<file path="config.mk">
export PLATFORM = ihp-sg13g2
export DESIGN_NAME = fetch_32i
export DESIGN_NICKNAME = d
export VERILOG_FILES = /design/src/rtl/or1k_pkg.sv /design/src/rtl/fetch_skid_buf.sv /design/src/rtl/fetch_32i.sv
export SDC_FILE = /design/constraint.sdc
export NUM_CORES = 1
export LEC_CHECK = 0
export BUFFER_PORTS_ARGS = -buffer_cell sg13g2_buf_2
export CAP_MARGIN = 40
export CORE_MARGIN = 24
export CORE_UTILIZATION = 54
export CTS_CLUSTER_DIAMETER = 30
export DETAILED_ROUTE_END_ITERATION = 6
export MAX_ROUTING_LAYER = Metal4
export PLACE_DENSITY = 0.81
export RECOVER_POWER = 25
export SETUP_SLACK_MARGIN = 0.15
export SLEW_MARGIN = 5
export SYNTH_ARGS = -nofsm -noshare
export SYNTH_HDL_FRONTEND = slang
export SYNTH_SLANG_ARGS = --single-unit
</file>
<file path="constraint.sdc">
create_clock -name clk_in -period 1.59 [get_ports clk_in]
set_input_delay 0.159 -clock clk_in [delete_from_list [all_inputs] [get_ports clk_in]]
set_output_delay 0.159 -clock clk_in [all_outputs]
set_load 0.03 [all_outputs]
</file>
<file path="src/rtl/or1k_pkg.sv">
// Shared definitions for the OR1K instruction fetch slice.
// Holds the fetch FSM encoding, reset PC default, l.nop encoding and instruction width.
// No logic beyond a PC increment helper.
package or1k_pkg;

  localparam int unsigned         INST_W           = 32;
  localparam logic [31:0]         RESET_PC_DEFAULT = 32'h0000_0100;
  localparam logic [INST_W-1:0]   INST_NOP         = 32'h1500_0000;

  typedef enum logic [1:0] {
    S_FETCH = 2'd0,  // request outstanding
    S_HOLD  = 2'd1,  // instruction presented, decode stalled
    S_DROP  = 2'd2,  // waiting to discard a stale response
    S_ERR   = 2'd3   // halted on a misaligned redirect
  } fetch_state_e;

  // Sequential word address; wraps naturally at 32 bits.
  function automatic logic [31:0] pc_next(input logic [31:0] pc);
    return pc + 32'd4;
  endfunction

endpackage

</file>
<file path="src/rtl/fetch_skid_buf.sv">
// One-entry holding register for a response fetched while decode is stalled.
// Latency: written on the push edge, visible on vld_o/inst_o the next cycle.
// Backpressure: none of its own; the fetch FSM never pushes while it is full.
// Ports: clk_i/rst_ni (sync active-low), push_i + inst_i/pc_i/err_i write,
//        pop_i empties after use, flush_i empties on redirect, vld_o/inst_o/pc_o/err_o read.
module fetch_skid_buf
  import or1k_pkg::*;
(
  input  logic              clk_i,
  input  logic              rst_ni,
  input  logic              push_i,
  input  logic [INST_W-1:0] inst_i,
  input  logic [31:0]       pc_i,
  input  logic              err_i,
  input  logic              pop_i,
  input  logic              flush_i,
  output logic              vld_o,
  output logic [INST_W-1:0] inst_o,
  output logic [31:0]       pc_o,
  output logic              err_o
);

  logic              vld_q;
  logic [INST_W-1:0] inst_q;
  logic [31:0]       pc_q;
  logic              err_q;

  always_ff @(posedge clk_i) begin
    if (!rst_ni) begin
      vld_q  <= 1'b0;
      inst_q <= '0;
      pc_q   <= '0;
      err_q  <= 1'b0;
    end else if (flush_i) begin
      vld_q <= 1'b0;
    end else if (push_i) begin
      vld_q  <= 1'b1;
      inst_q <= inst_i;
      pc_q   <= pc_i;
      err_q  <= err_i;
    end else if (pop_i) begin
      vld_q <= 1'b0;
    end
  end

  assign vld_o  = vld_q;
  assign inst_o = inst_q;
  assign pc_o   = pc_q;
  assign err_o  = err_q;

endmodule

</file>
<file path="src/rtl/fetch_32i.sv">
// OR1K instruction fetch: drives the instruction bus and presents one word at a time to decode.
// Latency: instruction valid one cycle after its ack; one instruction per cycle with single-cycle acks.
// Backpressure: stall_in holds the presented word and pauses requests (one extra request into a
//   skid buffer when FETCH_SKID_EN is defined).
// Ports: clk_in/reset_in (sync active-low); imem_* request/response bus; stall_in, branch_taken_in/
//   branch_target_in from the pipeline; inst_out/pc_out/inst_valid_out and error flags to decode.
module fetch_32i
  import or1k_pkg::*;
#(
  parameter logic [31:0] RESET_PC = RESET_PC_DEFAULT
) (
  input  logic              clk_in,
  input  logic              reset_in,
  output logic              imem_req_out,
  output logic [31:0]       imem_addr_out,
  input  logic              imem_ack_in,
  input  logic              imem_err_in,
  input  logic [INST_W-1:0] imem_data_in,
  input  logic              stall_in,
  input  logic              branch_taken_in,
  input  logic [31:0]       branch_target_in,
  output logic [INST_W-1:0] inst_out,
  output logic [31:0]       pc_out,
  output logic              inst_valid_out,
  output logic              flag_ibus_err_out,
  output logic              flag_align_err_out
);

  fetch_state_e      state_q, state_d;
  logic [31:0]       pc_q, pc_d;             // next fetch address
  logic [31:0]       drop_addr_q, drop_addr_d; // address of the response being discarded
  logic [INST_W-1:0] inst_q, inst_d;
  logic [31:0]       iaddr_q, iaddr_d;
  logic              valid_q, valid_d;
  logic              ibus_err_q, ibus_err_d;
  logic              align_err_q, align_err_d;
  logic              run_q;                  // previous cycle was out of reset

  logic              req_raw, ack, out_busy, consume;
  logic [31:0]       addr_raw;
  logic [INST_W-1:0] resp_inst;

  logic              buf_vld, buf_err;
  logic [INST_W-1:0] buf_inst;
  logic [31:0]       buf_pc;

`ifdef FETCH_SKID_EN
  localparam bit SKID = 1'b1;
  logic buf_push, buf_pop, buf_flush;

  fetch_skid_buf u_skid (
    .clk_i   (clk_in),
    .rst_ni  (reset_in),
    .push_i  (buf_push),
    .inst_i  (resp_inst),
    .pc_i    (pc_q),
    .err_i   (imem_err_in),
    .pop_i   (buf_pop),
    .flush_i (buf_flush),
    .vld_o   (buf_vld),
    .inst_o  (buf_inst),
    .pc_o    (buf_pc),
    .err_o   (buf_err)
  );
`else
  localparam bit SKID = 1'b0;
  assign buf_vld  = 1'b0;
  assign buf_err  = 1'b0;
  assign buf_inst = '0;
  assign buf_pc   = '0;
`endif

  assign out_busy  = valid_q && stall_in;
  assign consume   = valid_q && !stall_in;
  assign resp_inst = imem_err_in ? INST_NOP : imem_data_in;
  assign addr_raw  = (state_q == S_DROP) ? drop_addr_q : pc_q;

  // A new request may only start when the output slot can take its response
  // (or, with the skid buffer, while the buffer is still empty).
  always_comb begin
    req_raw = 1'b0;
    case (state_q)
      S_FETCH: req_raw = SKID || !out_busy;
      S_HOLD:  req_raw = SKID && !buf_vld;
      S_DROP:  req_raw = 1'b1;
      default: req_raw = 1'b0;
    endcase
  end

  assign imem_req_out  = reset_in && req_raw;
  assign imem_addr_out = addr_raw;
  assign ack           = imem_req_out && imem_ack_in;

  always_comb begin
    state_d     = state_q;
    pc_d        = pc_q;
    drop_addr_d = drop_addr_q;
    inst_d      = inst_q;
    iaddr_d     = iaddr_q;
    valid_d     = valid_q;
    ibus_err_d  = ibus_err_q;
    align_err_d = align_err_q;
`ifdef FETCH_SKID_EN
    buf_push  = 1'b0;
    buf_pop   = 1'b0;
    buf_flush = 1'b0;
`endif
    if (branch_taken_in) begin
      // Redirect outranks stall and ack: anything presented or fetched is stale.
      valid_d    = 1'b0;
      ibus_err_d = 1'b0;
`ifdef FETCH_SKID_EN
      buf_flush = 1'b1;
`endif
      if (branch_target_in[1:0] != 2'b00) begin
        align_err_d = 1'b1;
        state_d     = S_ERR;
      end else begin
        align_err_d = 1'b0;
        pc_d        = branch_target_in;
        drop_addr_d = addr_raw;
        state_d     = (imem_req_out && !imem_ack_in) ? S_DROP : S_FETCH;
      end
    end else begin
      case (state_q)
        S_FETCH, S_HOLD: begin
          if (consume) begin
            valid_d    = 1'b0;
            ibus_err_d = 1'b0;
            if (buf_vld) begin
              inst_d     = buf_inst;
              iaddr_d    = buf_pc;
              ibus_err_d = buf_err;
              valid_d    = 1'b1;
`ifdef FETCH_SKID_EN
              buf_pop = 1'b1;
`endif
            end
          end
          if (ack) begin
            pc_d = pc_next(pc_q);
            if (!out_busy) begin
              inst_d     = resp_inst;
              iaddr_d    = pc_q;
              ibus_err_d = imem_err_in;
              valid_d    = 1'b1;
            end
`ifdef FETCH_SKID_EN
            else begin
              buf_push = 1'b1;
            end
`endif
          end
          state_d = out_busy ? S_HOLD : S_FETCH;
        end
        S_DROP: begin
          if (ack) state_d = S_FETCH;
        end
        default: ;  // S_ERR waits for an aligned redirect
      endcase
    end
  end

  always_ff @(posedge clk_in) begin
    if (!reset_in) begin
      // A request still open when reset hit will be answered later; park in
      // S_DROP so that response is swallowed instead of taken as RESET_PC's word.
      state_q     <= ((state_q == S_DROP || (run_q && req_raw)) && !imem_ack_in) ? S_DROP : S_FETCH;
      drop_addr_q <= addr_raw;
      pc_q        <= RESET_PC;
      inst_q      <= '0;
      iaddr_q     <= '0;
      valid_q     <= 1'b0;
      ibus_err_q  <= 1'b0;
      align_err_q <= 1'b0;
      run_q       <= 1'b0;
    end else begin
      state_q     <= state_d;
      drop_addr_q <= drop_addr_d;
      pc_q        <= pc_d;
      inst_q      <= inst_d;
      iaddr_q     <= iaddr_d;
      valid_q     <= valid_d;
      ibus_err_q  <= ibus_err_d;
      align_err_q <= align_err_d;
      run_q       <= 1'b1;
    end
  end

  assign inst_out           = inst_q;
  assign pc_out             = iaddr_q;
  assign inst_valid_out     = valid_q;
  assign flag_ibus_err_out  = ibus_err_q;
  assign flag_align_err_out = align_err_q;

endmodule

</file>
<file path="ihp-sg13g2_excerpts/config.mk">
# Some lines of ihp-sg13g2/config.mk
# A value set with ?= is a default, which the design's own settings replace.
export DONT_USE_CELLS += \
sg13g2_lgcp_1 \
sg13g2_sighold \
sg13g2_slgcp_1 \
sg13g2_dfrbp_2
export IO_PLACER_V ?= Metal2
export IO_PLACER_H ?= Metal3
export MIN_ROUTING_LAYER    ?= Metal2
export MAX_ROUTING_LAYER    ?= Metal5
</file>
<file path="ihp-sg13g2_excerpts/tech.lef">
# Some lines of ihp-sg13g2/lef/sg13g2_tech.lef
LAYER Metal2
  TYPE ROUTING ;
  DIRECTION VERTICAL ;
  PITCH 0.48 ;
  WIDTH 0.20 ;
END Metal2
LAYER Metal3
  TYPE ROUTING ;
  DIRECTION HORIZONTAL ;
  PITCH 0.42 ;
  WIDTH 0.20 ;
END Metal3
LAYER Metal4
  TYPE ROUTING ;
  DIRECTION VERTICAL ;
  PITCH 0.48 ;
  WIDTH 0.20 ;
END Metal4
LAYER Metal5
  TYPE ROUTING ;
  DIRECTION HORIZONTAL ;
  PITCH 0.42 ;
  WIDTH 0.20 ;
END Metal5
# Some lines of ihp-sg13g2/lef/sg13g2_stdcell.lef
SITE CoreSite
  CLASS CORE ;
  SIZE 0.48 BY 3.78 ;
END CoreSite
</file>
<file path="ihp-sg13g2_excerpts/setRC.tcl">
# Some lines of ihp-sg13g2/setRC.tcl
# Resistance in kohm and capacitance in pF, per um of wire. Final timing uses extracted values instead.
set_layer_rc -layer Metal2 -resistance 2.53519E-03 -capacitance 1.69121E-04
set_layer_rc -layer Metal3 -resistance 1.54329E-03 -capacitance 1.82832E-04
set_layer_rc -layer Metal4 -resistance 6.31424E-04 -capacitance 1.66454E-04
set_layer_rc -layer Metal5 -resistance 6.84051E-04 -capacitance 8.57431E-05
set_wire_rc -signal -resistance 2.07259E-03 -capacitance 1.73072E-04
set_wire_rc -clock -resistance 2.48603E-03 -capacitance 1.44812E-04
</file>
<file path="ihp-sg13g2_excerpts/cells.lib">
/* An excerpt, not the whole library; the values are those that the flow read. Cells: for some kinds
   of gate, the type with the most instances after synthesis (run 1). Some cells of the worst setup
   path after synthesis (run 1) are included. Delay tables are given for some arcs of that path, cut
   to the rows and columns near its slews and loads. Where several tables fit an arc's edges, the
   slowest sets its delay; tables that set no delay on this path are left out. Further tables are
   examples, with their first few index points only. Other cells, attributes and tables are omitted.
   */
/* ihp-sg13g2/lib/sg13g2_stdcell_typ_1p20V_25C.lib */
library (sg13g2_stdcell_typ_1p20V_25C) {
  delay_model : table_lookup;
  capacitive_load_unit (1,pf);
  leakage_power_unit : "1pW";
  time_unit : "1ns";
  voltage_unit : "1V";
  input_threshold_pct_fall : 50;
  input_threshold_pct_rise : 50;
  nom_temperature : 25;
  nom_voltage : 1.2;
  output_threshold_pct_fall : 50;
  output_threshold_pct_rise : 50;
  slew_lower_threshold_pct_fall : 20;
  slew_lower_threshold_pct_rise : 20;
  slew_upper_threshold_pct_fall : 80;
  slew_upper_threshold_pct_rise : 80;
  operating_conditions (sg13g2_stdcell_typ_1p20V_25C) {
    process : 1;
    temperature : 25;
    voltage : 1.2;
  }
  power_lut_template (POWER_7x7ds1) {
    variable_1 : input_transition_time;
    variable_2 : total_output_net_capacitance;
  }
  lu_table_template (TIMING_DELAY_7x7ds1) {
    variable_1 : input_net_transition;
    variable_2 : total_output_net_capacitance;
  }
  power_lut_template (passive_POWER_7x1ds1) {
    variable_1 : input_transition_time;
  }
  cell (sg13g2_a21oi_1) {
    area : 9.072;
    cell_leakage_power : 114.477;
    pin (Y) {
      direction : "output";
      function : "!((A1*A2)+B1)";
    }
    pin (A1) {
      direction : "input";
      capacitance : 0.00301392;
    }
    pin (A2) {
      direction : "input";
      capacitance : 0.00304949;
    }
    pin (B1) {
      direction : "input";
      capacitance : 0.00287829;
    }
  }
  cell (sg13g2_and4_1) {
    area : 14.5152;
    pin (X) {
      direction : "output";
      function : "(A*B*C*D)";
      timing () {
        related_pin : "D";
        timing_sense : positive_unate;
        timing_type : combinational;
        cell_rise (TIMING_DELAY_7x7ds1) {
          index_1 ("0.0186, 0.0966");
          index_2 ("0.001, 0.0234");
          values ( \
            "0.139669, 0.222515", \
            "0.167619, 0.250848" \
          );
        }
      }
    }
    pin (A) {
      direction : "input";
      capacitance : 0.00236977;
    }
    pin (B) {
      direction : "input";
      capacitance : 0.00249579;
    }
    pin (C) {
      direction : "input";
      capacitance : 0.00249119;
    }
    pin (D) {
      direction : "input";
      capacitance : 0.00249915;
    }
  }
  cell (sg13g2_buf_8) {
    area : 23.5872;
    pin (X) {
      direction : "output";
      function : "A";
      timing () {
        related_pin : "A";
        timing_sense : positive_unate;
        timing_type : combinational;
        cell_rise (TIMING_DELAY_7x7ds1) {
          index_1 ("0.0186, 0.0966");
          index_2 ("0.001, 0.1872, 0.312");
          values ( \
            "0.0558704, 0.128711, 0.172578", \
            "0.0936785, 0.167695, 0.211413" \
          );
        }
      }
    }
    pin (A) {
      direction : "input";
      capacitance : 0.00856578;
    }
  }
  cell (sg13g2_dfrbpq_1) {
    area : 48.9888;
    cell_leakage_power : 510.516;
    pin (Q) {
      direction : "output";
      function : "IQ";
      timing () {
        related_pin : "CLK";
        timing_sense : non_unate;
        timing_type : rising_edge;
        cell_rise (TIMING_DELAY_7x7ds1) {
          index_1 ("0.0186, 0.0966");
          index_2 ("0.001, 0.0234, 0.039");
          values ( \
            "0.156312, 0.221556, 0.264872", \
            "0.193883, 0.259702, 0.303134" \
          );
        }
      }
    }
    pin (CLK) {
      direction : "input";
      capacitance : 0.00276968;
      internal_power () {
        rise_power (passive_POWER_7x1ds1) {
          index_1 ("0.0186, 0.0966, 0.174");
          values ( \
            "0.0110468, 0.0106605, 0.0106869" \
          );
        }
      }
    }
    pin (D) {
      direction : "input";
      capacitance : 0.00141962;
    }
    pin (RESET_B) {
      direction : "input";
      capacitance : 0.00508666;
    }
    ff (IQ,IQN) {
      clear : "RESET_B'";
      clocked_on : "CLK";
      next_state : "D";
    }
  }
  cell (sg13g2_mux2_1) {
    area : 18.144;
    cell_leakage_power : 246.339;
    pin (X) {
      direction : "output";
      function : "(!S*A0)+(S*A1)";
      timing () {
        related_pin : "S";
        timing_sense : negative_unate;
        timing_type : combinational;
        when : "(A0 * !A1)";
        cell_fall (TIMING_DELAY_7x7ds1) {
          index_1 ("0.0186, 0.0966, 0.174");
          index_2 ("0.001, 0.0234");
          values ( \
            "0.138607, 0.204684", \
            "0.171992, 0.237997", \
            "0.193266, 0.259153" \
          );
        }
      }
      internal_power () {
        related_pin : "S";
        rise_power (POWER_7x7ds1) {
          index_1 ("0.0186, 0.0966");
          index_2 ("0.001, 0.0234");
          values ( \
            "0.00907677, 0.00945737", \
            "0.00898543, 0.00934673" \
          );
        }
      }
    }
    pin (A0) {
      direction : "input";
      capacitance : 0.00278055;
    }
    pin (A1) {
      direction : "input";
      capacitance : 0.00288461;
    }
    pin (S) {
      direction : "input";
      capacitance : 0.00505031;
    }
  }
  cell (sg13g2_nand2_1) {
    area : 7.2576;
    cell_leakage_power : 81.2456;
    pin (Y) {
      direction : "output";
      function : "!(A*B)";
    }
    pin (A) {
      direction : "input";
      capacitance : 0.00288593;
    }
    pin (B) {
      direction : "input";
      capacitance : 0.00297812;
    }
  }
  cell (sg13g2_nor4_1) {
    area : 10.8864;
    pin (Y) {
      direction : "output";
      function : "!(A+B+C+D)";
      timing () {
        related_pin : "B";
        timing_sense : negative_unate;
        timing_type : combinational;
        cell_rise (TIMING_DELAY_7x7ds1) {
          index_1 ("0.0966, 0.174, 0.3294, 0.6408");
          index_2 ("0.001, 0.0234");
          values ( \
            "0.136035, 0.404107", \
            "0.152795, 0.425111", \
            "0.176436, 0.465207", \
            "0.20601, 0.536736" \
          );
        }
      }
    }
    pin (A) {
      direction : "input";
      capacitance : 0.00298675;
    }
    pin (B) {
      direction : "input";
      capacitance : 0.003003;
    }
    pin (C) {
      direction : "input";
      capacitance : 0.00297233;
    }
    pin (D) {
      direction : "input";
      capacitance : 0.00283259;
    }
  }
  cell (sg13g2_o21ai_1) {
    area : 9.072;
    cell_leakage_power : 126.64;
    pin (Y) {
      direction : "output";
      function : "!((A1+A2)*B1)";
    }
    pin (A1) {
      direction : "input";
      capacitance : 0.00337155;
    }
    pin (A2) {
      direction : "input";
      capacitance : 0.0033406;
    }
    pin (B1) {
      direction : "input";
      capacitance : 0.00320963;
    }
  }
}
</file>
## Word-level counts from Yosys, hierarchy flattened

Index checks and enable logic that the tools add are counted.

| word-level totals | value |
|---|---|
| register bits | 134 |
| bits of input ports | 70 |
| logic and storage cells | 71 |

| cells by class | value |
|---|---|
| equal/unequal tests | 7 |
| bitwise operators | 3 |
| add/subtract/negate cells | 1 |
| reduce and logical (&&, ||, !) cells | 21 |
| mux-type cells | 30 |

Operator list:

| cell | count |
|---|---|
| $mux 32 | 13 |
| $add 32x3->32 const B | 1 |
| $mux 2 | 6 |
| $mux 1 | 9 |
| $logic_and 1x1->1 | 7 |
| $reduce_bool 2->1 | 3 |
| $ne 2x2->1 const B | 2 |
| $ne 4x1->1 const B | 1 |
| $ne 4x4->1 const B | 1 |
| $pmux 2 s2 | 1 |
| $reduce_and 2->1 | 2 |
| $reduce_and 4->1 | 1 |
| $reduce_or 2->1 | 2 |
| $logic_not 1->1 | 3 |
| $not 1->1 | 3 |
| $reduce_and 3->1 | 1 |
| $eq 2x1->1 const B | 1 |
| $eq 2x2->1 const B | 1 |
| $logic_not 2->1 | 1 |
| $ne 2x1->1 const B | 1 |
| $pmux 1 s2 | 1 |
| $logic_or 1x1->1 | 1 |

## Longest topological paths before layout

Gate-level depths: netlist (run 1).

| depth | value |
|---|---|
| depth after elaboration | 9 |
| depth in mapped cells | 8 |

## Worst setup path after synthesis (run 1)

Ideal clock, no wire load.

| timing path | value |
|---|---|
| path type | flip-flop to flip-flop |
| start | reg pc_q[8] |
| end | reg pc_q[27] |
| path buffers | 2 |
| clock period less this slack | 1,326 ps |
| cell stages (with the launch flop) | 8 |
| library setup time | 138 ps |
| path slack | 264 ps |
| arrival | 1,188 ps |
| path through | dfrbpq_1 > buf_8 > and4_1 > buf_2 > nand4_1 > nor4_1 > mux2_1 > a221oi_1 |

| between the ends | value |
|---|---|
| word-level cells in the longest chain between the ends | 4 |

RTL lines:

| item | RTL line | text |
|---|---|---|
| from (decl) | fetch_32i.sv:30 | `logic [31:0] pc_q, pc_d;` |
| from (signal assigned) | fetch_32i.sv:180 | `pc_q <= pc_d;` |
| $add 32x3->32 | or1k_pkg.sv:19 | `return pc + 32'd4;` |
| $mux 32 | fetch_32i.sv:140 | `if (ack) begin` |
| $mux 32 | fetch_32i.sv:125 | `case (state_q)` |
| $mux 32 | fetch_32i.sv:108 | `if (branch_taken_in) begin` |

No other way between the ends. The select of a mux whose other input is x is not followed.
A chain may end at the register's enable or synchronous reset.

## Worst setup path after layout (run 1)

| timing path | value |
|---|---|
| start | reg state_q[0] |
| end | reg inst_q[23] (netlist: inst_out[23]) |

| between the ends | value |
|---|---|
| word-level cells in the longest chain between the ends | 5 |

RTL lines:

| item | RTL line | text |
|---|---|---|
| from (decl) | fetch_32i.sv:29 | `fetch_state_e state_q, state_d;` |
| from (signal assigned) | fetch_32i.sv:168 | `state_q <= ((state_q == S_DROP \|\| (run_q && req_raw)) && !imem_ack_in) ? S_DROP : S_FETCH;` |
| from (signal assigned) | fetch_32i.sv:178 | `state_q <= state_d;` |
| $eq 2x2->1 / $logic_not 2->1 (equally long branches) | fetch_32i.sv:82, fetch_32i.sv:125 |  |
| $pmux 1 s2 | fetch_32i.sv:82 | `case (state_q)` |
| $logic_and 1x1->1 | fetch_32i.sv:90 | `assign imem_req_out = reset_in && req_raw;` |
| $logic_and 1x1->1 | fetch_32i.sv:92 | `assign ack = imem_req_out && imem_ack_in;` |
| $reduce_and 4->1 (no source line) (*) | -- |  |
| to (signal assigned) | fetch_32i.sv:181 | `inst_q <= inst_d;` |
| to (decl) | fetch_32i.sv:32 | `logic [INST_W-1:0] inst_q, inst_d;` |

Every way passes the cells marked *; elsewhere a longest branch is shown, timed or not.

## The excerpt's cells in the synthesized netlist (run 1)

Cells by type:

| cell | count | area (sq um) |
|---|---|---|
| dfrbpq_1 | 134 | 6,564.5 |
| nand2_1 | 117 | 849.1 |
| a21oi_1 | 88 | 798.3 |
| mux2_1 | 68 | 1,233.8 |
| o21ai_1 | 51 | 462.7 |
| and4_1 | 10 | 145.2 |
| buf_8 | 6 | 141.5 |
| nor4_1 | 6 | 65.3 |
| other types (23) | 256 | 2,396.5 |
| total | 736 | 12,656.9 |

## Worst setup path after synthesis (run 1), arc by arc

Ideal clock, no wire load.

| launch | value |
|---|---|
| path type | flip-flop to flip-flop |
| launch clock arrival | 0.0000 ns |

Arcs:

| cell | arc | edges | input transition (ns) | fanout | load capacitance (pF) | cell delay (ns) |
|---|---|---|---|---|---|---|
| dfrbpq_1 | CLK to Q | rise to rise | 0.0000 | 1 | 0.0087 | 0.1698 |
| buf_8 | A to X | rise to rise | 0.0467 | 6 | 0.0202 | 0.0771 |
| and4_1 | D to X | rise to rise | 0.0249 | 1 | 0.0027 | 0.1481 |
| buf_2 | A to X | rise to rise | 0.0381 | 5 | 0.0150 | 0.0870 |
| nand4_1 | D to Y | rise to fall | 0.0429 | 4 | 0.0121 | 0.1798 |
| nor4_1 | B to Y | fall to rise | 0.1765 | 1 | 0.0051 | 0.2030 |
| mux2_1 | S to X | rise to fall | 0.1563 | 1 | 0.0030 | 0.1942 |
| a221oi_1 | A2 to Y | fall to rise | 0.0357 | 1 | 0.0014 | 0.1289 |

| at the end point | value |
|---|---|
| arrival | 1.1877 ns |
| required time | 1.4517 ns |
| path slack | 0.2639 ns |

==> flow_metrics.tcl, run 1 <==
set metrics [dict create \
    fin_util_pct 79.1 \
    gp_congestion 0.642 \
    dpl.hpwl_mm 23.8 \
    layout.cells.most_common_list "buf_1, tiehi, dfrbpq_1, nand2_1, buf_2" \
    tightest_slew_ns 0.256 \
    cp.arrival_ns 1.69 \
    max_freq_mhz 685 \
    clkTransAtPathRegs_ns 0.02 \
    crit_type "reg2reg" \
    tap_cells 0 \
    setup_viol 0 \
    grtUsageTotal_pct 14.3 \
    path_max_fanout 8 \
    max_slew_margin_pct 89.8 \
    port_buffers 169 \
    violations "max-fanout violations" \
    yosysUniqueCellTypes 31 \
    diodes 0 \
    final.setup.tns_ns 0 \
    viasPerCell 5.71 \
    final.setup_skew_ns 0.0187 \
    synth_area_per_cell_um2 17.2 \
    ff2ff_path_depth 6 \
    hp-class "in2reg" \
    power_leakage_nw 435 \
    layout.nets 1244 \
    switching_share_pct 17.5 \
    power_frac_clock_pct 43.0 \
    cts_tree "built" \
    grt_overflow_total 0 \
    htreeDepth 5 \
    power_frac_comb_pct 8.3 \
    fin_cells 1178 \
    max_stage_delay_ns 0.27 \
    rsz0062_at_grt "yes" \
    insertion_delay_ns 0.38 \
    fill_cells 898 \
    maxCapViolations 0 \
    worst_setup_path_start_kind "flop" \
    p_per_area_mw_per_mm2 552 \
    p_total_mw 9.83 \
    ir_drop_uv 7060 \
    outcome "complete, but fails checks" \
    vias 6731 \
    dp.cells 1066 \
    cts_buffers 49 \
    yosys_register_bits 134 \
    postRouteAntennaNets 0 \
    drv_slew 0 \
    grt_pass1_wl_mm 47.1 \
    die_h_um 201 \
    die_area_mm2 0.0404 \
    antenna_found_initial 0 \
    cts-root-buf "buf_8" \
    wirelength_mm 32.3 \
    pin_count 170 \
    pwr-share-seq_pct 48.8 \
    numClockSinks 134 \
    ys_seq_area_share_pct 51.9 \
    die_x_um 201 \
    num_rows 39 \
    routedWlPerCell_um 27.5 \
    worstPathRequired_ns 1.82 \
    grt_max_degree 17 \
    final_common_cell "buf_1" \
    grt_pass1_vias 6741 \
    drive_gt1_share_pct 18.6 \
    core_mm2 0.0225 \
    clk_path_buf_depth 3 \
    p_sw_mw 1.72 \
    yosys_warnings 1 \
    dr.first_iter.drc_count 424 \
    area_delta_synth_final_pct 40.6 \
    power.internal_mw 8.11 \
    ys.flop_type "dfrbpq_1" \
    drt_pre_antenna_iters 5 \
    netlist_instances 736 \
    cp_cell_sequence "nor2b_1, and3_2, buf_2, buf_1, nand3b_1, a21oi_1" \
    hold_path_depth 3 \
    slowest_stage "and3_2" \
    end_kind "flop" \
    drv_fanout 1 \
    initial_core_util_pct 56.2 \
    drc 0 \
    syn-cell-area_mm2 0.0127 \
    layout_min_cycle_time_ns 1.46 \
    min_period_over_period_pct 91.8 \
    final-hold-violation-count 0 \
]
[cell type report]
| class | count | area [µm²] | share of cell area, % |
|---|---|---|---|
| clock inverters | 6 | 32.7 | 0.184 |
| multi-input cells | 506 | 5320 | 29.9 |
| clock buffers | 49 | 1500 | 8.45 |
| repair buffers | 330 | 3280 | 18.5 |
| inverters | 19 | 109 | 0.612 |
| tie cells | 134 | 973 | 5.46 |
| flip-flops and latches | 134 | 6580 | 37.0 |
[sequential cells by signal, summed over array words and instances (netlist names)]
register            cells
flag_align_err_out      1
pc_out                 32
inst_out               32
drop_addr_q            32
flag_ibus_err_out       1
state_q                 2
inst_valid_out          1
run_q                   1
pc_q                   32
[cells by family (layout without fill, tap and decap cells)]
group                  Yosys count  count (layout)  share of synthesized area [%]
multiplexers                    68              68                           9.75
other                            1             134                         0.0573
buffers and inverters           95             404                           6.51
flip-flops                     134             134                           51.9
AO/OA/AOI/OAI                  160             160                           12.0
AND/OR/NAND/NOR                277             277                           19.7
XOR/XNOR                         1               1                          0.115
[power by group through the flow]
stage	combinational [mW]	sequential [mW]	clock, mW
2_1_floorplan	0.434	4.81	0
3_3_place_gp	0.652	4.82	0
3_5_place_dp	0.662	4.82	0
4_1_cts	0.738	4.79	4.24
5_1_grt	0.871	4.80	4.42
6_report	0.811	4.80	4.23
[per-stage QoR]
step | setup WS (ns) | instance area (µm²) | hold slack [ns]
2_1_floorplan | 0.264 | 13600 | 0.191
3_3_place_gp | 0.213 | 15200 | 0.275
3_5_place_dp | 0.140 | 15200 | 0.286
4_1_cts | 0.150 | 17400 | 0.000565
5_1_grt | 0.0787 | 17800 | 0.00131
6_report | 0.131 | 17800 | 0.0152
[worst paths after layout]
check	startpoint	to	slack, ns
setup / recovery	state_q[0]	inst_out[23]	0.13
hold / removal	imem_data_in[24]	inst_out[24]	0.02
setup reg to reg	state_q[0]	inst_out[23]	0.13
hold reg to reg	inst_out[13]	inst_out[13]	0.29
[metal layers]
layer	global-route usage [%]	vias up	wire [µm]	part of all wire (%)
Metal1	-	3403	-	-
Metal2	27.4	3086	18000	56
Metal3	15.2	242	13000	40
Metal4	0.0998	0	1370	4.2
Metal5	-	-	0	0
[cells in the mapped netlist, drive strengths merged, types with 9 or more instances]
cell    number  share of area [%]
nand4       11               0.95
inv         19               0.82
nor3        21                1.6
nand3b      29                2.9
o21ai       51                3.7
and2        13               0.93
a21oi       88                6.3
nor2        32                1.8
and4        10                1.1
nand3       17                1.2
mux2        68                9.7
buf         76                5.7
nand2      117                6.7
a22oi        9               0.77
dfrbpq     134                 52
[worst max-delay path, delay by kind of cell, from the launching register on]
kind                   cells  cell delay [ns]
buffers and inverters      2             0.34
and+or+nand+nor            3             0.63
DFF                        1             0.20
AOI/OAI and AO/OA          1             0.16
[what timing repair did]
action | CTS | global route
setup buffers | 1 | 20
setup endpoints to repair | 32 | 62
pin swaps | 1 | 8
resized for setup | 25 | 49
hold endpoints to repair | 30 | 7
hold buffers | 30 | 6
Note: power is estimated with default switching activity, not from simulation.
==> run 2, diff against run 1 <==
REMOVE_ABC_BUFFERS = 1   (was not set)
==> run 2 against run 1 <==
Compared with the run above:
- the flow still finishes with violations (max-fanout violations)
- routed wire length fell by 1.9%
- via count fell by 1.6%
- register-to-register slack improved by 0.05 ns
- design area fell by 1.7%
- flip-flop and latch count did not move
- combinational power fell by 3.0%
- global-route usage barely moved
- first-iteration DRC count rose by 4.7%
- clock power barely moved
- die area did not move
==> flow_metrics.tcl, run 2 (same netlist as run 1, synthesis figures left out) <==
set metrics [dict create \
    fin_ws_ns 0.164 \
    layout.cells.most_common_list "buf_1, tiehi, dfrbpq_1, nand2_1, buf_2" \
    grt_max_degree 17 \
    p_total_mw 9.82 \
    fill_cells 923 \
    layout_min_cycle_time_ns 1.43 \
    grt_pass1_vias 6693 \
    core_mm2 0.0225 \
    cts_tree "built" \
    seq_area_mm2 0.00657 \
    dpl.hpwl_mm 23.9 \
    hp-class "in2reg" \
    fin_cells 1154 \
    final_common_cell "buf_1" \
    min_period_over_period_pct 89.7 \
    antenna_found_initial 0 \
    violations "max-fanout violations" \
    maxCapViolations 0 \
    slowest_stage "dfrbpq_2" \
    placed_area_mm2 0.0151 \
    use_metal2_pct 27.2 \
    drv_slew 0 \
    tap_cells 0 \
    end_kind "output pin" \
    worstPathRequired_ns 1.43 \
    dp.cells 1050 \
    outcome "complete, but fails checks" \
    cts-root-buf "buf_8" \
    max_stage_delay_ns 0.22 \
    metal3_usage_pct 15.1 \
    wirelength_mm 31.7 \
    final-hold-violation-count 0 \
    max_slew_margin_pct 86.6 \
    cp.arrival_ns 1.27 \
    grt_overflow_total 0 \
    tightest_slew_ns 0.336 \
    grt_use_metal4_pct 0.299 \
    die_h_um 201 \
    drc 0 \
    grtUsageTotal_pct 14.3 \
    viasPerCell 5.74 \
    die_area_mm2 0.0404 \
    postRouteAntennaNets 0 \
    max_freq_mhz 701 \
    clkTransAtPathRegs_ns 0.03 \
    multi_input_area_mm2 0.00529 \
    pin_count 170 \
    power_leakage_nw 450 \
    insertion_delay_ns 0.37 \
    cp_cell_sequence "inv_4, nor2_2, buf_8, buf_2, mux2_1, buf_4" \
    drive_gt1_share_pct 17.3 \
    die_x_um 201 \
    dr.first_iter.drc_count 444 \
    worst_setup_path_start_kind "flop" \
    p_per_area_mw_per_mm2 561 \
    vias 6625 \
    routedWlPerCell_um 27.5 \
    port_buffers 169 \
    cts_buffers 49 \
    fin_util_pct 77.8 \
    rsz0062_at_grt "yes" \
    finish.instance_area_mm2 0.0175 \
    drt_pre_antenna_iters 5 \
    numClockSinks 134 \
    place_ws_ns 0.152 \
    num_rows 39 \
    drv_fanout 1 \
    ir_drop_uv 16900 \
    grt_pass1_wl_mm 47.2 \
    area_delta_synth_final_pct 38.3 \
    htreeDepth 5 \
    clk_path_buf_depth 3 \
    diodes 0 \
    path_max_fanout 7 \
    setup_viol 0 \
    gp_congestion 0.641 \
    crit_type "reg2out" \
    initial_core_util_pct 56.2 \
    layout.nets 1220 \
    final.setup_skew_ns 0.0106 \
    top_usage_layer "Metal2" \
]
[run 2: cell types whose count changed in the layout (fill, tap and decap cells not counted), sizes merged]
cell         previous run  this run
buf                   343       324
dlygate4sd3            36        31
[run 2: final cells by class]
class,instances,share of cell area (%)
tie,134,5.56
inverter,19,0.622
clock inverter,6,0.187
clock buffer,49,8.59
multi-input combinational,506,30.2
timing repair buffer,306,17.3
sequential,134,37.5
[run 2: power by group]
| group | internal [mW] | switching [mW] |
|---|---|---|
| registers | 4.73 | 0.0626 |
| logic | 0.370 | 0.417 |
| clock network | 2.99 | 1.25 |
[run 2: layer usage]
layer   wire length, µm  part of all wire [%]
Metal2            17300                    55
Metal4             1660                   5.2
Metal5                0                     0
Metal3            12700                    40
[run 2: worst paths after layout]
kind	startpoint	endpoint	slack, ns	cells after the start
setup / recovery	state_q[1]	imem_addr_out[28]	0.16	6
setup reg to reg	state_q[1]	inst_out[13]	0.18	7
hold reg to reg	inst_out[30]	inst_out[30]	0.29	2
hold / removal	branch_target_in[11]	pc_q[11]	0.01	3
[run 2: worst max-delay path, delay by kind of cell (launching register included)]
family / cells / cell delay, ns
buf+inv: 4 / 0.40
flops: 1 / 0.22
mux: 1 / 0.18
simple gates: 1 / 0.11
[run 2: stage by stage]
step	TNS, ns	hold slack (ns)
floorplan	-146.02	0.191
CTS	0	0.000316
global route	0	0.00110
global placement	0	0.279
detailed placement	0	0.286
finish	0	0.0116
[run 2: what timing repair did]
action | CTS | global route
endpoints found under the hold margin | 31 | 0
setup buffers | 2 | 16
resized for setup | 25 | 30
pin swaps | 1 | 6
setup endpoints to repair | 32 | 110
hold buffers | 31 | 0
==> run 3, diff against run 2 <==
clock period = 1.5 ns   (was 1.59 ns; I/O delays follow)
==> run 3 against run 2 <==
Compared with the run above:
- the run still ends with max-fanout violations unresolved
- via count is 5.0% higher
- clock skew is 0.011 ns higher
- core utilization is 3.5 points higher
- worst hold slack better by 0.021 ns
- total power is 7.3% higher
- count of clock-buffer cells in the layout stayed put
- largest cell class unchanged
- combinational power is 20% higher
- register-to-register slack worse by 0.09 ns
==> flow_metrics.tcl, run 3 (same netlist as run 1, synthesis figures left out) <==
set metrics [dict create \
    gp_congestion 0.639 \
    worstPathRequired_ns 1.74 \
    final_common_cell "buf_1" \
    cts-root-buf "buf_8" \
    die_area_mm2 0.0404 \
    pwr-share-seq_pct 48.2 \
    port_buffers 169 \
    ir_drop_uv 9200 \
    htreeDepth 5 \
    p_per_area_mw_per_mm2 576 \
    grtUsageTotal_pct 14.8 \
    finish.instance_area_mm2 0.0183 \
    p_sw_mw 1.88 \
    hold_path_depth 4 \
    wirelength_mm 34.3 \
    pin_count 170 \
    numClockSinks 134 \
    die_h_um 201 \
    power.internal_mw 8.65 \
    dp.cells 1056 \
    maxCapViolations 0 \
    place_ws_ns 0.0646 \
    end_kind "flop" \
    outcome "complete, but fails checks" \
    drv_fanout 1 \
    tap_cells 0 \
    diodes 0 \
    fin_ws_ns 0.0904 \
    hp-start "imem_ack_in" \
    insertion_delay_ns 0.38 \
    drv_slew 0 \
    switching_share_pct 17.9 \
    max_slew_margin_pct 86.1 \
    ff2ff_path_depth 6 \
    r2r-start "pc_q[12]" \
    drt_pre_antenna_iters 4 \
    power_frac_clock_pct 42.9 \
    final.setup_skew_ns 0.0219 \
    path_max_fanout 6 \
    fin_util_pct 81.3 \
    viasPerCell 5.77 \
    setup_viol 0 \
    num_rows 39 \
    drive_gt1_share_pct 19.0 \
    rsz0062_at_grt "yes" \
    grt_pass1_wl_mm 48.7 \
    cp.arrival_ns 1.65 \
    initial_core_util_pct 56.2 \
    layout_min_cycle_time_ns 1.41 \
    r2r-end "pc_q[29]" \
    p_total_mw 10.5 \
    drc 0 \
    crit_type "reg2reg" \
    clkTransAtPathRegs_ns 0.03 \
    max_freq_mhz 709 \
    dr.first_iter.drc_count 550 \
    clk_path_buf_depth 3 \
    power_leakage_nw 419 \
    grt_overflow_total 0 \
    grt_max_degree 17 \
    antenna_found_initial 0 \
    layout.cells.most_common_list "buf_1, tiehi, dfrbpq_1, nand2_1, buf_2" \
    die_x_um 201 \
    cts_tree "built" \
    placed_area_mm2 0.0152 \
    power_frac_comb_pct 8.9 \
    rrSetupSlack_ns 0.09 \
    hold_end "state_q[1]" \
    min_period_over_period_pct 94.0 \
    final-hold-violation-count 0 \
    fin_cells 1206 \
    routedWlPerCell_um 28.4 \
    layout.nets 1272 \
    worst_setup_path_start_kind "flop" \
    vias 6957 \
    postRouteAntennaNets 0 \
    tightest_slew_ns 0.349 \
    area_delta_synth_final_pct 44.5 \
    hp-class "in2reg" \
    cts_buffers 49 \
    dpl.hpwl_mm 23.8 \
    violations "max-fanout violations" \
    grt_pass1_vias 6735 \
    core_mm2 0.0225 \
]
==> run 3: changes by cell type in the layout (fill, tap and decap cells not counted), moves of 7 or more <==
cell	change
dfrbpq_1	-7
dfrbpq_2	+7
dlygate4sd3_1	+14
buf_1	+32
nand2_1	-7
nand2_2	+7
buf_8	+10
==> run 3: timing repair <==
action | CTS | global route
pin swaps | 6 | 11
hold buffers | 39 | 6
resized for setup | 48 | 50
setup buffers | 9 | 41
endpoints found under the setup margin | 39 | 91
hold endpoints to repair | 39 | 6
==> run 3: worst max-delay path by stage <==
stage / to / start / slack (ns) / cells after the start
final: pc_q[29] / pc_q[12] / 0.09 / 6
after CTS: imem_addr_out[6] / state_q[1] / 0.13 / 7
after global routing: pc_q[29] / pc_q[12] / 0.06 / 6
after detailed placement: pc_q[17] / pc_q[6] / 0.06 / 5
after global placement: pc_q[17] / pc_q[6] / 0.15 / 5
after floorplan: pc_q[13] / inst_valid_out / -1.46 / 5
==> run 3: power groups by stage <==
stage | Combinational, mW | Sequential (mW) | Clock [mW]
floorplan | 0.407 | 5.12 | 0
global placement | 0.680 | 5.10 | 0
detailed placement | 0.691 | 5.11 | 0
CTS | 0.822 | 5.07 | 4.52
global route | 1.01 | 5.09 | 4.71
finish | 0.941 | 5.08 | 4.51
==> run 3: through the flow <==
stage	setup TNS [ns]	hold slack (ns)
3_5_place_dp	0	0.284
4_1_cts	0	0.000397
5_1_grt	0	0.00225
2_1_floorplan	-159.99	0.182
6_report	0	0.0330
3_3_place_gp	0	0.279
==> run 3: cell type report <==
class                   instances  area, µm²
multi-input cells             506       5350
inverters                      19        109
repair buffers                358       3740
clock buffers                  49       1500
fillers                       864       4210
flip-flops and latches        134       6580
tie cells                     134        973
clock inverters                 6       32.7
==> run 3: worst max-delay path, cell delays in order, from the launching register on <==
cell and delay [ns]:
dfrbpq_2 0.21, and4_1 0.24, and4_2 0.24, buf_8 0.10
nand4_1 0.18, mux2_1 0.18, a221oi_1 0.12
==> run 3: metal layers <==
layer	wire (µm)	vias to the layer above	share of wire (%)	track usage, %
Metal4	2430	0	7.1	1.08
Metal5	0	-	0	-
Metal2	18900	3188	55	28.8
Metal3	12900	310	38	14.7
Metal1	-	3459	-	-
